**src/rtl/alu_pkg.sv**
```systemverilog
// Shared ALU operation codes and EX/MEM control-field layout for the execute stage.
package alu_pkg;

  localparam logic [3:0] ALU_ADD  = 4'd0;
  localparam logic [3:0] ALU_AND  = 4'd1;
  localparam logic [3:0] ALU_NOR  = 4'd2;
  localparam logic [3:0] ALU_OR   = 4'd3;
  localparam logic [3:0] ALU_SLT  = 4'd4;
  localparam logic [3:0] ALU_SLTU = 4'd5;
  localparam logic [3:0] ALU_SLL  = 4'd6;
  localparam logic [3:0] ALU_SRL  = 4'd7;
  localparam logic [3:0] ALU_SUB  = 4'd8;

  // ctrl_mem = {mem_read, mem_write, byte_en, mem_to_reg}
  localparam int CTRL_MEM_W     = 4;
  localparam int MEM_READ_BIT   = 3;
  localparam int MEM_WRITE_BIT  = 2;
  localparam int BYTE_EN_BIT    = 1;
  localparam int MEM_TO_REG_BIT = 0;

endpackage

```
**src/rtl/ex_mem_alu_stage_if.sv**
```systemverilog
// ID/EX inputs and EX/MEM outputs of the execute stage, bundled as one port.
interface ex_mem_alu_stage_if
  import alu_pkg::*;
#(
  parameter int DATA_W = 32,
  parameter int PC_W   = 32,
  parameter int REG_W  = 5
);
  // Handshake: in_valid marks a real instruction in ID/EX; stall acts as the
  // inverse of ready (the upstream stage must hold its slot while stall=1);
  // out_valid marks a real instruction in EX/MEM and qualifies every output.
  logic                  in_valid;
  logic [3:0]            alu_ctrl;
  logic [DATA_W-1:0]     op_a;
  logic [DATA_W-1:0]     op_b;
  logic [4:0]            shamt;
  logic                  is_beq;
  logic                  is_bne;
  logic [PC_W-1:0]       pc_plus4;
  logic [DATA_W-1:0]     br_imm;
  logic [REG_W-1:0]      dst_reg;
  logic [DATA_W-1:0]     store_data;
  logic [CTRL_MEM_W-1:0] ctrl_mem;
  logic                  reg_write;
  logic                  stall;
  logic                  flush;

  logic                  out_valid;
  logic [DATA_W-1:0]     alu_result;
  logic                  zero;
  logic                  br_taken;
  logic [PC_W-1:0]       br_target;
  logic                  illegal_op;
  logic [REG_W-1:0]      mem_dst_reg;
  logic [DATA_W-1:0]     mem_store_data;
  logic [CTRL_MEM_W-1:0] mem_ctrl;
  logic                  mem_reg_write;

  modport master (
    output in_valid, alu_ctrl, op_a, op_b, shamt, is_beq, is_bne, pc_plus4,
           br_imm, dst_reg, store_data, ctrl_mem, reg_write, stall, flush,
    input  out_valid, alu_result, zero, br_taken, br_target, illegal_op,
           mem_dst_reg, mem_store_data, mem_ctrl, mem_reg_write
  );

  modport slave (
    input  in_valid, alu_ctrl, op_a, op_b, shamt, is_beq, is_bne, pc_plus4,
           br_imm, dst_reg, store_data, ctrl_mem, reg_write, stall, flush,
    output out_valid, alu_result, zero, br_taken, br_target, illegal_op,
           mem_dst_reg, mem_store_data, mem_ctrl, mem_reg_write
  );

endinterface

```
**src/rtl/alu_core.sv**
```systemverilog
// Purely combinational ALU; codes outside the defined set yield 0 and flag illegal.
module alu_core
  import alu_pkg::*;
#(
  parameter int DATA_W = 32
) (
  input  logic [3:0]        alu_ctrl,
  input  logic [DATA_W-1:0] op_a,
  input  logic [DATA_W-1:0] op_b,
  input  logic [4:0]        shamt,
  output logic [DATA_W-1:0] result,
  output logic              illegal
);

  always_comb begin
    result  = '0;
    illegal = 1'b0;
    case (alu_ctrl)
      ALU_ADD:  result = op_a + op_b;
      ALU_SUB:  result = op_a - op_b;
      ALU_AND:  result = op_a & op_b;
      ALU_OR:   result = op_a | op_b;
      ALU_NOR:  result = ~(op_a | op_b);
      ALU_SLT:  result = DATA_W'($signed(op_a) < $signed(op_b));
      ALU_SLTU: result = DATA_W'(op_a < op_b);
      ALU_SLL:  result = op_b << shamt;
      ALU_SRL:  result = op_b >> shamt;
      default:  illegal = 1'b1;
    endcase
  end

endmodule

```
**src/rtl/ex_mem_alu_stage.sv**
```systemverilog
// Execute stage: ALU, branch resolution and the EX/MEM pipeline register.
module ex_mem_alu_stage
  import alu_pkg::*;
#(
  parameter int DATA_W = 32,
  parameter int PC_W   = 32,
  parameter int REG_W  = 5
) (
  input logic               clk,
  input logic               rst,
  ex_mem_alu_stage_if.slave bus
);

  logic [DATA_W-1:0] alu_res;
  logic              alu_ill;
  logic              eq;
  logic              taken;
  logic [PC_W-1:0]   target;
  logic              live;

  alu_core #(.DATA_W(DATA_W)) u_alu (
    .alu_ctrl (bus.alu_ctrl),
    .op_a     (bus.op_a),
    .op_b     (bus.op_b),
    .shamt    (bus.shamt),
    .result   (alu_res),
    .illegal  (alu_ill)
  );

  // beq and bne asserted together is malformed decode; neither fires.
  assign eq     = (bus.op_a == bus.op_b);
  assign taken  = bus.in_valid & ((bus.is_beq & ~bus.is_bne & eq) |
                                  (bus.is_bne & ~bus.is_beq & ~eq));
  assign target = bus.pc_plus4 + PC_W'({bus.br_imm[DATA_W-3:0], 2'b00});
  assign live   = bus.in_valid & ~bus.flush;

  logic                  valid_q;
  logic [DATA_W-1:0]     result_q;
  logic                  zero_q;
  logic                  taken_q;
  logic [PC_W-1:0]       target_q;
  logic                  ill_q;
  logic [REG_W-1:0]      dst_q;
  logic [DATA_W-1:0]     sd_q;
  logic [CTRL_MEM_W-1:0] ctrl_q;
  logic                  rw_q;

  // Flush only kills the qualifying/control bits; data fields load anyway.
  always_ff @(posedge clk) begin
    if (rst) begin
      valid_q  <= 1'b0;
      result_q <= '0;
      zero_q   <= 1'b0;
      taken_q  <= 1'b0;
      target_q <= '0;
      ill_q    <= 1'b0;
      dst_q    <= '0;
      sd_q     <= '0;
      ctrl_q   <= '0;
      rw_q     <= 1'b0;
    end else if (!bus.stall) begin
      valid_q  <= live;
      result_q <= alu_res;
      zero_q   <= (alu_res == '0);
      taken_q  <= taken & ~bus.flush;
      target_q <= target;
      ill_q    <= alu_ill & live;
      dst_q    <= bus.dst_reg;
      sd_q     <= bus.store_data;
      ctrl_q   <= live ? bus.ctrl_mem : '0;
      rw_q     <= bus.reg_write & live;
    end
  end

  assign bus.out_valid      = valid_q;
  assign bus.alu_result     = result_q;
  assign bus.zero           = zero_q;
  assign bus.br_taken       = taken_q;
  assign bus.br_target      = target_q;
  assign bus.illegal_op     = ill_q;
  assign bus.mem_dst_reg    = dst_q;
  assign bus.mem_store_data = sd_q;
  assign bus.mem_ctrl       = ctrl_q;
  assign bus.mem_reg_write  = rw_q;

endmodule

```
**src/flat_wrapper.sv**
```systemverilog
// flat-port wrapper written by rule: the top's interface ports become plain ports
module ex_mem_alu_stage_flat import alu_pkg::*;
#(
  parameter int DATA_W = 32,
  parameter int PC_W   = 32,
  parameter int REG_W  = 5
)
  (clk, rst, bus_in_valid, bus_alu_ctrl, bus_op_a, bus_op_b, bus_shamt, bus_is_beq, bus_is_bne, bus_pc_plus4, bus_br_imm, bus_dst_reg, bus_store_data, bus_ctrl_mem, bus_reg_write, bus_stall, bus_flush, bus_out_valid, bus_alu_result, bus_zero, bus_br_taken, bus_br_target, bus_illegal_op, bus_mem_dst_reg, bus_mem_store_data, bus_mem_ctrl, bus_mem_reg_write);
  ex_mem_alu_stage_if #(.DATA_W(DATA_W), .PC_W(PC_W), .REG_W(REG_W)) bus_i ();
  input logic clk;
  input logic rst;
  input wire logic [$bits(bus_i.in_valid)-1:0] bus_in_valid;
  input wire logic [$bits(bus_i.alu_ctrl)-1:0] bus_alu_ctrl;
  input wire logic [$bits(bus_i.op_a)-1:0] bus_op_a;
  input wire logic [$bits(bus_i.op_b)-1:0] bus_op_b;
  input wire logic [$bits(bus_i.shamt)-1:0] bus_shamt;
  input wire logic [$bits(bus_i.is_beq)-1:0] bus_is_beq;
  input wire logic [$bits(bus_i.is_bne)-1:0] bus_is_bne;
  input wire logic [$bits(bus_i.pc_plus4)-1:0] bus_pc_plus4;
  input wire logic [$bits(bus_i.br_imm)-1:0] bus_br_imm;
  input wire logic [$bits(bus_i.dst_reg)-1:0] bus_dst_reg;
  input wire logic [$bits(bus_i.store_data)-1:0] bus_store_data;
  input wire logic [$bits(bus_i.ctrl_mem)-1:0] bus_ctrl_mem;
  input wire logic [$bits(bus_i.reg_write)-1:0] bus_reg_write;
  input wire logic [$bits(bus_i.stall)-1:0] bus_stall;
  input wire logic [$bits(bus_i.flush)-1:0] bus_flush;
  output wire logic [$bits(bus_i.out_valid)-1:0] bus_out_valid;
  output wire logic [$bits(bus_i.alu_result)-1:0] bus_alu_result;
  output wire logic [$bits(bus_i.zero)-1:0] bus_zero;
  output wire logic [$bits(bus_i.br_taken)-1:0] bus_br_taken;
  output wire logic [$bits(bus_i.br_target)-1:0] bus_br_target;
  output wire logic [$bits(bus_i.illegal_op)-1:0] bus_illegal_op;
  output wire logic [$bits(bus_i.mem_dst_reg)-1:0] bus_mem_dst_reg;
  output wire logic [$bits(bus_i.mem_store_data)-1:0] bus_mem_store_data;
  output wire logic [$bits(bus_i.mem_ctrl)-1:0] bus_mem_ctrl;
  output wire logic [$bits(bus_i.mem_reg_write)-1:0] bus_mem_reg_write;
  assign bus_i.in_valid = bus_in_valid;
  assign bus_i.alu_ctrl = bus_alu_ctrl;
  assign bus_i.op_a = bus_op_a;
  assign bus_i.op_b = bus_op_b;
  assign bus_i.shamt = bus_shamt;
  assign bus_i.is_beq = bus_is_beq;
  assign bus_i.is_bne = bus_is_bne;
  assign bus_i.pc_plus4 = bus_pc_plus4;
  assign bus_i.br_imm = bus_br_imm;
  assign bus_i.dst_reg = bus_dst_reg;
  assign bus_i.store_data = bus_store_data;
  assign bus_i.ctrl_mem = bus_ctrl_mem;
  assign bus_i.reg_write = bus_reg_write;
  assign bus_i.stall = bus_stall;
  assign bus_i.flush = bus_flush;
  assign bus_out_valid = bus_i.out_valid;
  assign bus_alu_result = bus_i.alu_result;
  assign bus_zero = bus_i.zero;
  assign bus_br_taken = bus_i.br_taken;
  assign bus_br_target = bus_i.br_target;
  assign bus_illegal_op = bus_i.illegal_op;
  assign bus_mem_dst_reg = bus_i.mem_dst_reg;
  assign bus_mem_store_data = bus_i.mem_store_data;
  assign bus_mem_ctrl = bus_i.mem_ctrl;
  assign bus_mem_reg_write = bus_i.mem_reg_write;
  ex_mem_alu_stage #(.DATA_W(DATA_W), .PC_W(PC_W), .REG_W(REG_W)) u_core (.clk(clk), .rst(rst), .bus(bus_i));
endmodule
```
**config.mk**
```make
export PLATFORM = asap7
export DESIGN_NAME = ex_mem_alu_stage_flat
export DESIGN_NICKNAME = d
export VERILOG_FILES = /design/src/rtl/alu_pkg.sv /design/src/rtl/ex_mem_alu_stage_if.sv /design/src/rtl/alu_core.sv /design/src/rtl/ex_mem_alu_stage.sv /design/src/flat_wrapper.sv
export SDC_FILE = /design/constraint.sdc
export NUM_CORES = 1
export LEC_CHECK = 0
export BUFFER_PORTS_ARGS = -buffer_cell BUFx4_ASAP7_75t_R
export CAP_MARGIN = 30
export CORE_MARGIN = 0.75
export CORE_UTILIZATION = 35
export CORNER = TC
export DETAILED_ROUTE_END_ITERATION = 10
export GPL_TIMING_DRIVEN = 0
export PLACE_DENSITY_LB_ADDON = 0.3
export SKIP_LAST_GASP = 1
export SYNTH_ARGS = -nofsm -noshare
export SYNTH_HDL_FRONTEND = slang
export SYNTH_SLANG_ARGS = --single-unit
```
**constraint.sdc**
```tcl
# times in ps, capacitances in fF
create_clock -name clk -period 870 [get_ports clk]
set_input_delay 130.5 -clock clk [delete_from_list [all_inputs] [get_ports clk]]
set_output_delay 130.5 -clock clk [all_outputs]
set_load 2 [all_outputs]
```
==> metrics.md, run 1 <==
| Metric | Value |
|---|---|
| IO Pins | `296` |
| Worst clock skew | `0 ps` |
| Sink Count | `110` |
| Cts bufs inserted | `9` |
| Final WL | `8370 um` |
| Final Hold Viols | `0` |
| # diodes | `0` |
| M3 Wirelength | `3800 um` |
| Final core utilization | `0.407` |
| Syn_nets | `2276` |
| Worst path top cell family by delay | `compound AO/OA/AOI/OAI gates` |
| Rel. slew slack | `0.715` |
| GRT Overall Usage | `0.129` |
| Synth Register Bits | `110` |
| Post-Synthesis Cell Area | `233 um^2` |
| Largest net degree at the start of global routing | `17` |
| DRT antenna net count | `0` |
| Max VDD drop | `0.00118 V` |
| Nets | `2539` |
| Vias in the first global route | `19266` |
| Leak pwr | `0.228 uW` |
| Synth cell types | `51` |
| Clock latency at the later pin of the worst-skew pair | `56 ps` |
| Most common cell after layout, fill and taps aside | `BUFx4` |
| Chip height | `27.3 um` |
| Run status | `complete, no violations` |
| Buf/Inv on CP | `3` |
| Resize count post-CTS | `0` |
| Critical path class | `in -> reg` |
| Vias | `22437` |
| Port bufs | `252` |
| CTS tree | `built` |
| Finished Layout Cells | `2592` |
| WL per Instance | `3.23 um` |
| Drc violations | `0` |
| CP Data Arrival Time | `830 ps` |
| Synth area leader | `DFFHQNx1` |
| Max Clock Freq | `1270 MHz` |
| Area grow syn2layout | `15.3%` |
| Startpoint types | `input pin` |
| RSZ-0062 raised after global routing | `no` |
| Reg clk slew, reported paths | `19 ps` |
| Multi-input logic area | `178 um^2` |
| DP HPWL | `7020 um` |
| Initial core utilization | `0.353` |
| Final setup fails | `0` |
| Reg area | `32.1 um^2` |
| DIE AREA | `746 um^2` |
| CP endpoint kind | `register` |
| Critical Path Fanout Max | `9` |
| Critical Path RT | `913 ps` |
| Fraction of the yosys area taken by sequential cells | `0.138` |
| Ys async rst share | `0` |
| Post-layout min period | `787 ps` |
| PwrDens | `2440 nW/um^2` |
| Vias per std cell | `8.66` |
| Die Width | `27.3 um` |
| Hold buffers post-CTS | `0` |
| RD Place Congestion | `0.685` |
| Max cap viols | `0` |
| CTS root buf | `BUFx8` |
| WL M2 | `2910 um` |
| Fillers | `3419` |
| Post-synth top area share | `0.138` |
| First drt pass iteration count | `5` |
| Synthesis Warnings | `1` |
| Syn Area/Cell | `0.112 um^2` |
| Clock Path Buffers | `2` |
| Post-CTS Setup Bufs | `0` |
| Post-synth top flop | `DFFHQNx1` |
| Slew Viols, Final | `0` |
| Core area | `661 um^2` |
| Number of core rows | `95` |
| GR Overflow Total | `0` |
| Slowest-stage cell, CP | `OA31x2` |
| Class of the worst hold path | `reg -> reg` |
| M4 wire len | `1300 um` |
| Fin crit share | `0.904` |
| Slew @ Worst Pin | `91.3 ps` |
| Mapped Cells | `2087` |
| Most frequent cells in the layout | `BUFx4, OA211x2, INVx1` |
| Share of cells above drive strength 1 | `0.571` |
| CP Cell Sequence | `BUFx3 -> INVx1 -> OA31x2 -> OA31x2 -> AO221x1 -> NAND2x1 -> AO21x1 -> AO21x1 -> AND2x2 -> OA211x2 -> MAJx2 -> MAJx2 -> FAx1 -> INVx1 -> AO33x2 -> OR3x1 -> AOI221x1 -> OA211x2 -> AND5x1 -> AND4x1 -> AND5x1 -> AO32x2` |
| Slowest stage delay, CP | `46 ps` |
| Top cells by area, synth | `DFFHQNx1, OA211x2, AO21x1, MAJx2, AND2x2` |
| H-tree levels | `3` |
| First-pass GRT wire length | `11800 um` |
| Initial DRC count | `610` |
| Cell total after placement | `2577` |
| Fin Setup TNS | `0 ps` |
layer usage:
layer  vias up  part of all wire  global-route usage
M1        8022                 -                   -
M2       12079              0.35               0.297
M3        2037              0.45               0.253
M4         290              0.16              0.0466
M5           9             0.042              0.0321
M6           0           0.00096                   0
M7           -                 0                   0
Yosys cell counts, drive strengths merged (5+ instances only):
cell type,number
AND2,166
AND3,41
AND4,20
AND5,7
AO21,182
AO211,6
AO22,8
AO221,23
AO31,11
AO32,31
AOI21,23
AOI211,27
AOI22,8
AOI221,11
BUF,178
DFFHQN,110
INV,211
MAJ,111
NAND2,126
NAND3,5
NOR2,48
OA21,101
OA211,245
OA22,12
OA221,7
OA33,16
OAI21,30
OAI22,9
OR2,89
OR3,68
OR4,22
XNOR2,61
XOR2,60
area by class of cell:
cell class | instances | share of cell area
Clock buffer | 15 | 0.0110
Multi-Input combinational cell | 1588 | 0.662
Tap cell | 238 | 0.0258
Inverter | 211 | 0.0344
Timing Repair Buffer | 252 | 0.0957
Sequential cell | 110 | 0.119
Buffer | 178 | 0.0522
power by group:
part           internal (uW)  switching, uW
logic                    187            183
clock network           68.3           49.4
registers                163           4.98
total                    418            237
through the flow:
stage	hold slack [ps]	setup WS, ps	area, um^2	power, uW
after floorplan	57.7	107	233	451
after CTS	60.9	88.4	269	653
after global placement	60.4	26.7	266	537
after detailed placement	59.5	23.5	266	538
after global routing	62.6	70.9	269	673
final	60.6	83.2	269	656
kinds of logic (layout without fill, tap and decap cells):
family | after synthesis | after routing | synth area share
AOI/OAI and AO/OA | 758 | 758 | 0.385
and+or+nand+nor | 595 | 595 | 0.230
adders and majority gates | 114 | 114 | 0.0651
buffers and inverters | 389 | 656 | 0.0998
xor gates and xnor gates | 121 | 121 | 0.0833
DFF | 110 | 110 | 0.138
final timing paths:
path                                                start                         to  slack, ps  depth (start not counted)
worst max-delay path                          bus_op_b[0]            u_core.bus.zero         83                         22
worst min-delay path            u_core.bus.alu_result[23]  u_core.bus.alu_result[23]         61                          1
worst max register to register   u_core.bus.br_target[29]   u_core.bus.br_target[29]        741                          4
worst min register to register  u_core.bus.alu_result[23]  u_core.bus.alu_result[23]         61                          1
Note: power is estimated with default switching activity, not from simulation.
==> run 2, diff against run 1 <==
Settings changed: ABC_AREA set to 1.
==> run 2 against run 1 <==
Against the previous run: worst hold slack lost 7.9 ps; register-to-register slack gained 10 ps; non-clock buffer count shrank 39; critical path depth grew 3; total power grew 3.6%; global-route usage shrank 0.70 points; clock skew is the same; combinational power grew 9.7%; critical path type unchanged; flip-flop and latch count is the same; design area grew 14%; worst setup slack gained 150 ps; synthesized cell count grew 25%.
==> metrics.md, run 2 <==
| Metric | Value |
|---|---|
| Leak pwr | `0.247 uW (+8.6%)` |
| Chip height | `29.3 um (+7.2%)` |
| Critical Path Fanout Max | `8 (-1)` |
| Post-CTS Setup Bufs | `0 (unchanged)` |
| Critical Path RT | `921 ps (+8 ps)` |
| Drc violations | `0 (unchanged)` |
| CP Data Arrival Time | `690 ps (-140 ps)` |
| Synthesis Warnings | `1 (unchanged)` |
| Fraction of the yosys area taken by sequential cells | `0.119 (-0.0188)` |
| GRT Overall Usage | `0.122 (-0.00702)` |
| Worst hold path cell count | `1 (unchanged)` |
| Reg area | `32.1 um^2 (unchanged)` |
| PwrDens | `2220 nW/um^2 (-8.8%)` |
| Max Clock Freq | `1570 MHz (+23%)` |
| DRT antenna net count | `0 (unchanged)` |
| Rel. slew slack | `0.613 (-0.102)` |
| Vias per std cell | `7.61 (-12%)` |
| Area grow syn2layout | `12.9%` |
| Die Width | `29.3 um (+7.2%)` |
| Final WL | `8900 um (+6.3%)` |
| H-tree levels | `3 (unchanged)` |
| Slew @ Worst Pin | `124 ps (+32.6 ps)` |
| Final instance area | `305 um^2 (+14%)` |
| Synth area leader | `OAI21x1` |
| Number of core rows | `102 (+7.4%)` |
| Post-Synthesis Cell Area | `270 um^2 (+16%)` |
| Buf/Inv on CP | `2 (-1)` |
| First drt pass iteration count | `6 (+1)` |
| Largest net degree at the start of global routing | `18 (+1)` |
| Final Hold Viols | `0 (unchanged)` |
| RSZ-0062 raised after global routing | `no` |
| Post-layout min period | `638 ps (-148 ps)` |
| Initial DRC count | `373 (-39%)` |
| Worst slack, placed | `173 ps (+150 ps)` |
| Clock latency at the later pin of the worst-skew pair | `57 ps (about the same)` |
| IO Pins | `296 (unchanged)` |
| Placed Area | `302 um^2 (+14%)` |
| Most frequent cells in the layout | `INVx1, NAND2x1, NOR2x1` |
| XOR/XNOR Fraction of Synth Area | `0.0641 (-0.0191)` |
| Worst path top cell family by delay | `simple AND/OR/NAND/NOR gates` |
| # diodes | `0 (unchanged)` |
| Fillers | `4196 (+23%)` |
| Most used cell, CP | `NAND2x1` |
| Share of cells above drive strength 1 | `0.332 (-0.239)` |
| DP HPWL | `7800 um (+11%)` |
| Resize count post-CTS | `0 (unchanged)` |
| Synth Register Bits | `110 (unchanged)` |
| Hold Path End | `u_core.bus.br_target[3]` |
| Fin crit share | `0.734 (-0.171)` |
| CTS tree | `built` |
| Core area | `764 um^2 (+16%)` |
| R2R setup slack | `752 ps (+10 ps)` |
| Startpoint types | `input pin` |
| Class of the worst hold path | `reg -> reg` |
| FF-to-FF End | `u_core.bus.br_target[18]` |
| Top-count cell post-synth | `INVx1` |
| Multi-input logic area | `210 um^2 (+18%)` |
| Simple-Gate Fraction of Synth Area | `0.322 (+0.0922)` |
| Synth cell types | `42 (-18%)` |
| Mapped Cells | `2601 (+25%)` |
| Slowest-stage cell, CP | `XOR2x2` |
| Syn Area/Cell | `0.104 um^2 (-7.0%)` |
| Fin Setup TNS | `0 ps (unchanged)` |
| Initial core utilization | `0.354 (+0.000569)` |
| Largest family of logic cells by synthesized area | `compound AO/OA/AOI/OAI gates` |
| Vias in the first global route | `20277 (+5.2%)` |
| GR Overflow Total | `0 (unchanged)` |
| Port bufs | `242 (-4.0%)` |
| Synth top cells by count | `INVx1, NAND2x1, NOR2x1` |
| Final setup fails | `0 (unchanged)` |
| Compound-Gate Fraction of Synth Area | `0.388 (+0.00277)` |
| Post-synth top flop | `DFFHQNx1` |
| First-pass GRT wire length | `12600 um (+7.0%)` |
| Worst clock skew | `0 ps (unchanged)` |
| Clock Path Buffers | `2 (unchanged)` |
| Syn_nets | `2790 (+23%)` |
| Reg clk slew, reported paths | `19 ps (about the same)` |
| Slowest stage delay, CP | `58 ps (+12 ps)` |
| Nets | `3043 (+20%)` |
| Run status | `complete, no violations` |
| Max cap viols | `0 (unchanged)` |
| Most common cell after layout, fill and taps aside | `INVx1` |
| R2r startpoint | `u_core.bus.br_target[18]` |
| DIE AREA | `858 um^2 (+15%)` |
| Setup WS post-layout | `232 ps (+148 ps)` |
| Sink Count | `110 (unchanged)` |
| CTS root buf | `BUFx8` |
| CP endpoint kind | `register` |
| Ys async rst share | `0 (unchanged)` |
| Top cells by area, synth | `OAI21x1, DFFHQNx1, AOI21x1, NAND2x1, NOR2x1` |
| Vias | `23712 (+5.7%)` |
| Hold_sp | `u_core.bus.br_target[3]` |
| R2R depth | `3 (-1)` |
| Max VDD drop | `0.00106 V (-9.7%)` |
| Critical path class | `in -> reg` |
| Slew Viols, Final | `0 (unchanged)` |
| Cts bufs inserted | `9 (unchanged)` |
| WL per Instance | `2.86 um (-12%)` |
| Hold buffers post-CTS | `0 (unchanged)` |
| RD Place Congestion | `0.667 (-2.7%)` |
| Post-synthesis adder-cell area fraction | `0.00372 (-0.0613)` |
| Post-synth top area share | `0.126 (-0.0115)` |
[run 2: cell types whose count changed in the layout (fill, tap and decap cells not counted), moves of 138 or more]
cell     previous run  this run
NOR2x1             48       306
NAND2x1           126       321
OA211x2           245        24
INVx1             209       347
OAI21x1            30       292
AOI21x1            23       246
[run 2: how the worst max path moves through the flow]
stage | start | to | cells after the start
finish | bus_op_b[16] | u_core.bus.zero | 25
detailed placement | bus_op_b[1] | u_core.bus.zero | 25
global placement | bus_op_b[1] | u_core.bus.zero | 25
global route | bus_op_b[16] | u_core.bus.zero | 25
CTS | bus_op_b[15] | u_core.bus.zero | 25
floorplan | bus_op_b[18] | u_core.bus.zero | 25
[run 2: routing by layer]
| metal | part of all wire | track usage | wire (um) | vias to the layer above |
|---|---|---|---|---|
| M3 | 0.47 | 0.244 | 4150 | 1547 |
| M2 | 0.38 | 0.285 | 3380 | 13017 |
| M6 | 0.00034 | 0 | 3 | 2 |
| M7 | 0 | 0 | 0 | - |
| M1 | - | - | - | 8935 |
| M4 | 0.12 | 0.0361 | 1060 | 199 |
| M5 | 0.034 | 0.0276 | 305 | 12 |
[run 2: stage by stage]
stage                     total power, uW  std cells   util  hold slack, ps
after global routing                  702       3115  0.399            53.6
after floorplan                       488       2601      -            50.4
final                                 679       3115  0.399            52.7
after CTS                             679       3115  0.399            52.2
after detailed placement              575       3099  0.396            52.2
after global placement                574       3099  0.396            51.8
[run 2: power by group]
part	total (uW)	internal, uW	switching, uW
combinational	406	166	239
clock	108	55.6	52.3
sequential	165	162	3.09
total	679	384	295
[run 2: cell type report]
cell class	count	area share
plain buffers	149	0.0412
clock inverters	3	0.00153
well taps	256	0.0245
multi-input cells	1988	0.688
flip-flops and latches	110	0.105
clock buffers	13	0.00774
inverters	354	0.0511
repair buffers	242	0.0809
[run 2: cell families after synthesis]
family / Yosys count
adders and majority gates: 6
DFF: 110
buffers and inverters: 503
and+or+nand+nor: 931
xor gates and xnor gates: 108
AOI/OAI and AO/OA: 943
==> run 3, diff against run 2 <==
Settings changed: ABC_AREA 1 to 0.
Clock period 870 ps to 640 ps, I/O delays scaled along.
==> run 3 against run 2 <==
Against the previous run: the run now ends with setup timing unresolved; design area shrank 10%; register-to-register slack worse by 240 ps; die area down 13%; clock skew unchanged; first-iteration DRC count increased by 61%; largest cell class unchanged; critical path type unchanged; global-route usage is 0.79 points higher; total power grew 32%.
==> metrics.md, run 3 (same netlist as run 1, synthesis figures left out) <==
| Metric | Value |
|---|---|
| Most frequent cells in the layout | `BUFx4, OA211x2, INVx1` |
| GRT Overall Usage | `0.130 (+0.00786)` |
| Setup WS post-layout | `-18.8 ps (-250 ps)` |
| Area grow syn2layout | `17.3%` |
| GR Overflow Total | `0 (unchanged)` |
| Number of core rows | `95 (-6.9%)` |
| Initial core utilization | `0.353 (-0.000569)` |
| Final Hold Viols | `0 (unchanged)` |
| Initial DRC count | `602 (+61%)` |
| Clock Path Buffers | `2 (unchanged)` |
| Largest net degree at the start of global routing | `20 (+2)` |
| Reg clk slew, reported paths | `21 ps (+2 ps)` |
| Clock latency at the later pin of the worst-skew pair | `58 ps (about the same)` |
| Max VDD drop | `0.00175 V (+65%)` |
| H-tree levels | `3 (unchanged)` |
| Max cap viols | `0 (unchanged)` |
| Final core utilization | `0.414 (+0.0148)` |
| Slew Viols, Final | `0 (unchanged)` |
| Post-layout min period | `659 ps` |
| M4 wire len | `1310 um (+24%)` |
| # diodes | `0 (unchanged)` |
| CP endpoint kind | `register` |
| Class of the worst hold path | `reg -> reg` |
| Critical Path Fanout Max | `2 (-6)` |
| Chip height | `27.3 um (-6.7%)` |
| Share of cells above drive strength 1 | `0.582 (+0.249)` |
| Nets | `2567 (-16%)` |
| Drc violations | `0 (unchanged)` |
| Die Width | `27.3 um (-6.7%)` |
| Sink Count | `110 (unchanged)` |
| IO Pins | `296 (unchanged)` |
| Leak pwr | `0.235 uW (-5.2%)` |
| Vias | `22535 (-5.0%)` |
| CTS tree | `built` |
| Most common cell after layout, fill and taps aside | `BUFx4` |
| Critical path class | `in -> reg` |
| Max Clock Freq | `1520 MHz` |
| M3 Wirelength | `3820 um (-7.9%)` |
| Vias in the first global route | `19276 (-4.9%)` |
| CTS root buf | `BUFx8` |
| Final WL | `8410 um (-5.4%)` |
| Worst clock skew | `0 ps (unchanged)` |
| Vias per std cell | `8.60 (+13%)` |
| DRT antenna net count | `0 (unchanged)` |
| CP Data Arrival Time | `703 ps (+13 ps)` |
| DIE AREA | `746 um^2 (-13%)` |
| Failing checks | `setup timing` |
| WL M2 | `2950 um (-13%)` |
| Slew @ Worst Pin | `99.8 ps (-24.1 ps)` |
| Critical Path RT | `684 ps (-237 ps)` |
| Cts bufs inserted | `9 (unchanged)` |
| Port bufs | `252 (+4.1%)` |
| Fin crit share | `1.03` |
| Rel. slew slack | `0.688 (+0.0753)` |
| Run status | `complete, but fails checks` |
| DP HPWL | `7040 um (-9.7%)` |
| Total power | `894 uW (+32%)` |
| RSZ-0062 raised after global routing | `yes` |
| Core area | `661 um^2 (-14%)` |
| Final setup fails | `1 (+1)` |
| Startpoint types | `input pin` |
| First drt pass iteration count | `5 (-1)` |
| WL per Instance | `3.21 um (+12%)` |
| RD Place Congestion | `0.687 (+3.0%)` |
| PwrDens | `3270 nW/um^2 (+47%)` |
| First-pass GRT wire length | `11800 um (-6.2%)` |
run 3: cell types whose count changed in the layout (fill, tap and decap cells not counted), sizes merged, moves of 101 or more:
cell   previous run  this run
NOR2            320        48
OAI21           292        30
AOI21           246        23
OA211            24       245
NAND2           336       126
INV             356       215
MAJ               3       111
OA21            202       101
run 3: layer usage:
layer	up-vias	GRT usage	share of wire
M7	-	0	0
M6	0	0	0.00036
M5	2	0.0318	0.039
M4	255	0.0443	0.16
M3	2086	0.254	0.45
M2	12114	0.302	0.35
M1	8078	-	-
run 3: layout make-up:
type                    instances  area [um^2]
plain buffers                 175         15.1
well taps                     238         6.94
flip-flops and latches        110         32.1
inverters                     211         9.72
clock inverters                 5        0.773
fillers                      3384          387
multi-input cells            1588          178
repair buffers                283         28.7
clock buffers                  11         2.22
run 3: worst paths after layout:
kind | startpoint | cells past startpoint | slack (ps) | endpoint
hold reg to reg | u_core.bus.alu_result[3] | 1 | 60 | u_core.bus.alu_result[3]
hold / removal | u_core.bus.alu_result[3] | 1 | 60 | u_core.bus.alu_result[3]
setup / recovery | bus_op_b[1] | 22 | -19 | u_core.bus.zero
setup reg to reg | u_core.bus.br_target[28] | 4 | 510 | u_core.bus.br_target[28]
run 3: worst max-delay path: stages:
cell and delay, ps:
BUFx12f 14, INVx4 6, OA31x2 27, OA31x2 31, AO221x1 31, NAND2x1 13
AO21x1 27, AO21x1 28, AND2x2 23, OA211x2 36, MAJx2 31, MAJx2 30
FAx1 21, INVx1 19, AO33x2 44, OR3x1 31, AOI221x1 24, OA211x2 32
AND5x1 39, AND4x1 31, AND5x1 36, AO32x2 28
run 3: metrics by stage:
| stage | hold slack [ps] | TNS (ps) | instance area (um^2) | setup slack, ps | std cells |
|---|---|---|---|---|---|
| after floorplan | 57.7 | -48.7 | 235 | -48.7 | 2087 |
| after global placement | 60.3 | -159 | 267 | -140 | 2577 |
| after detailed placement | 60.2 | -157 | 267 | -139 | 2577 |
| after CTS | 61.5 | -18.3 | 273 | -18.3 | 2619 |
| after global routing | 64.7 | -24.5 | 274 | -24.5 | 2621 |
| final | 60.5 | -18.8 | 274 | -18.8 | 2621 |
run 3: report_power, final:
group          internal (uW)  switching [uW]  leakage (uW)
clock network           75.7            76.3       0.00389
registers                221            6.79        0.0249
logic                    263             252         0.206
run 3: timing repair:
| action | 4_1_cts | 5_1_grt |
|---|---|---|
| endpoints found under the setup margin | 1 | 1 |
| hold buffers | 0 | 0 |
| pin swaps | 31 | 7 |
| setup buffers | 28 | 3 |
| gates resized for setup | 33 | 6 |
| hold endpoints to repair | 0 | 0 |
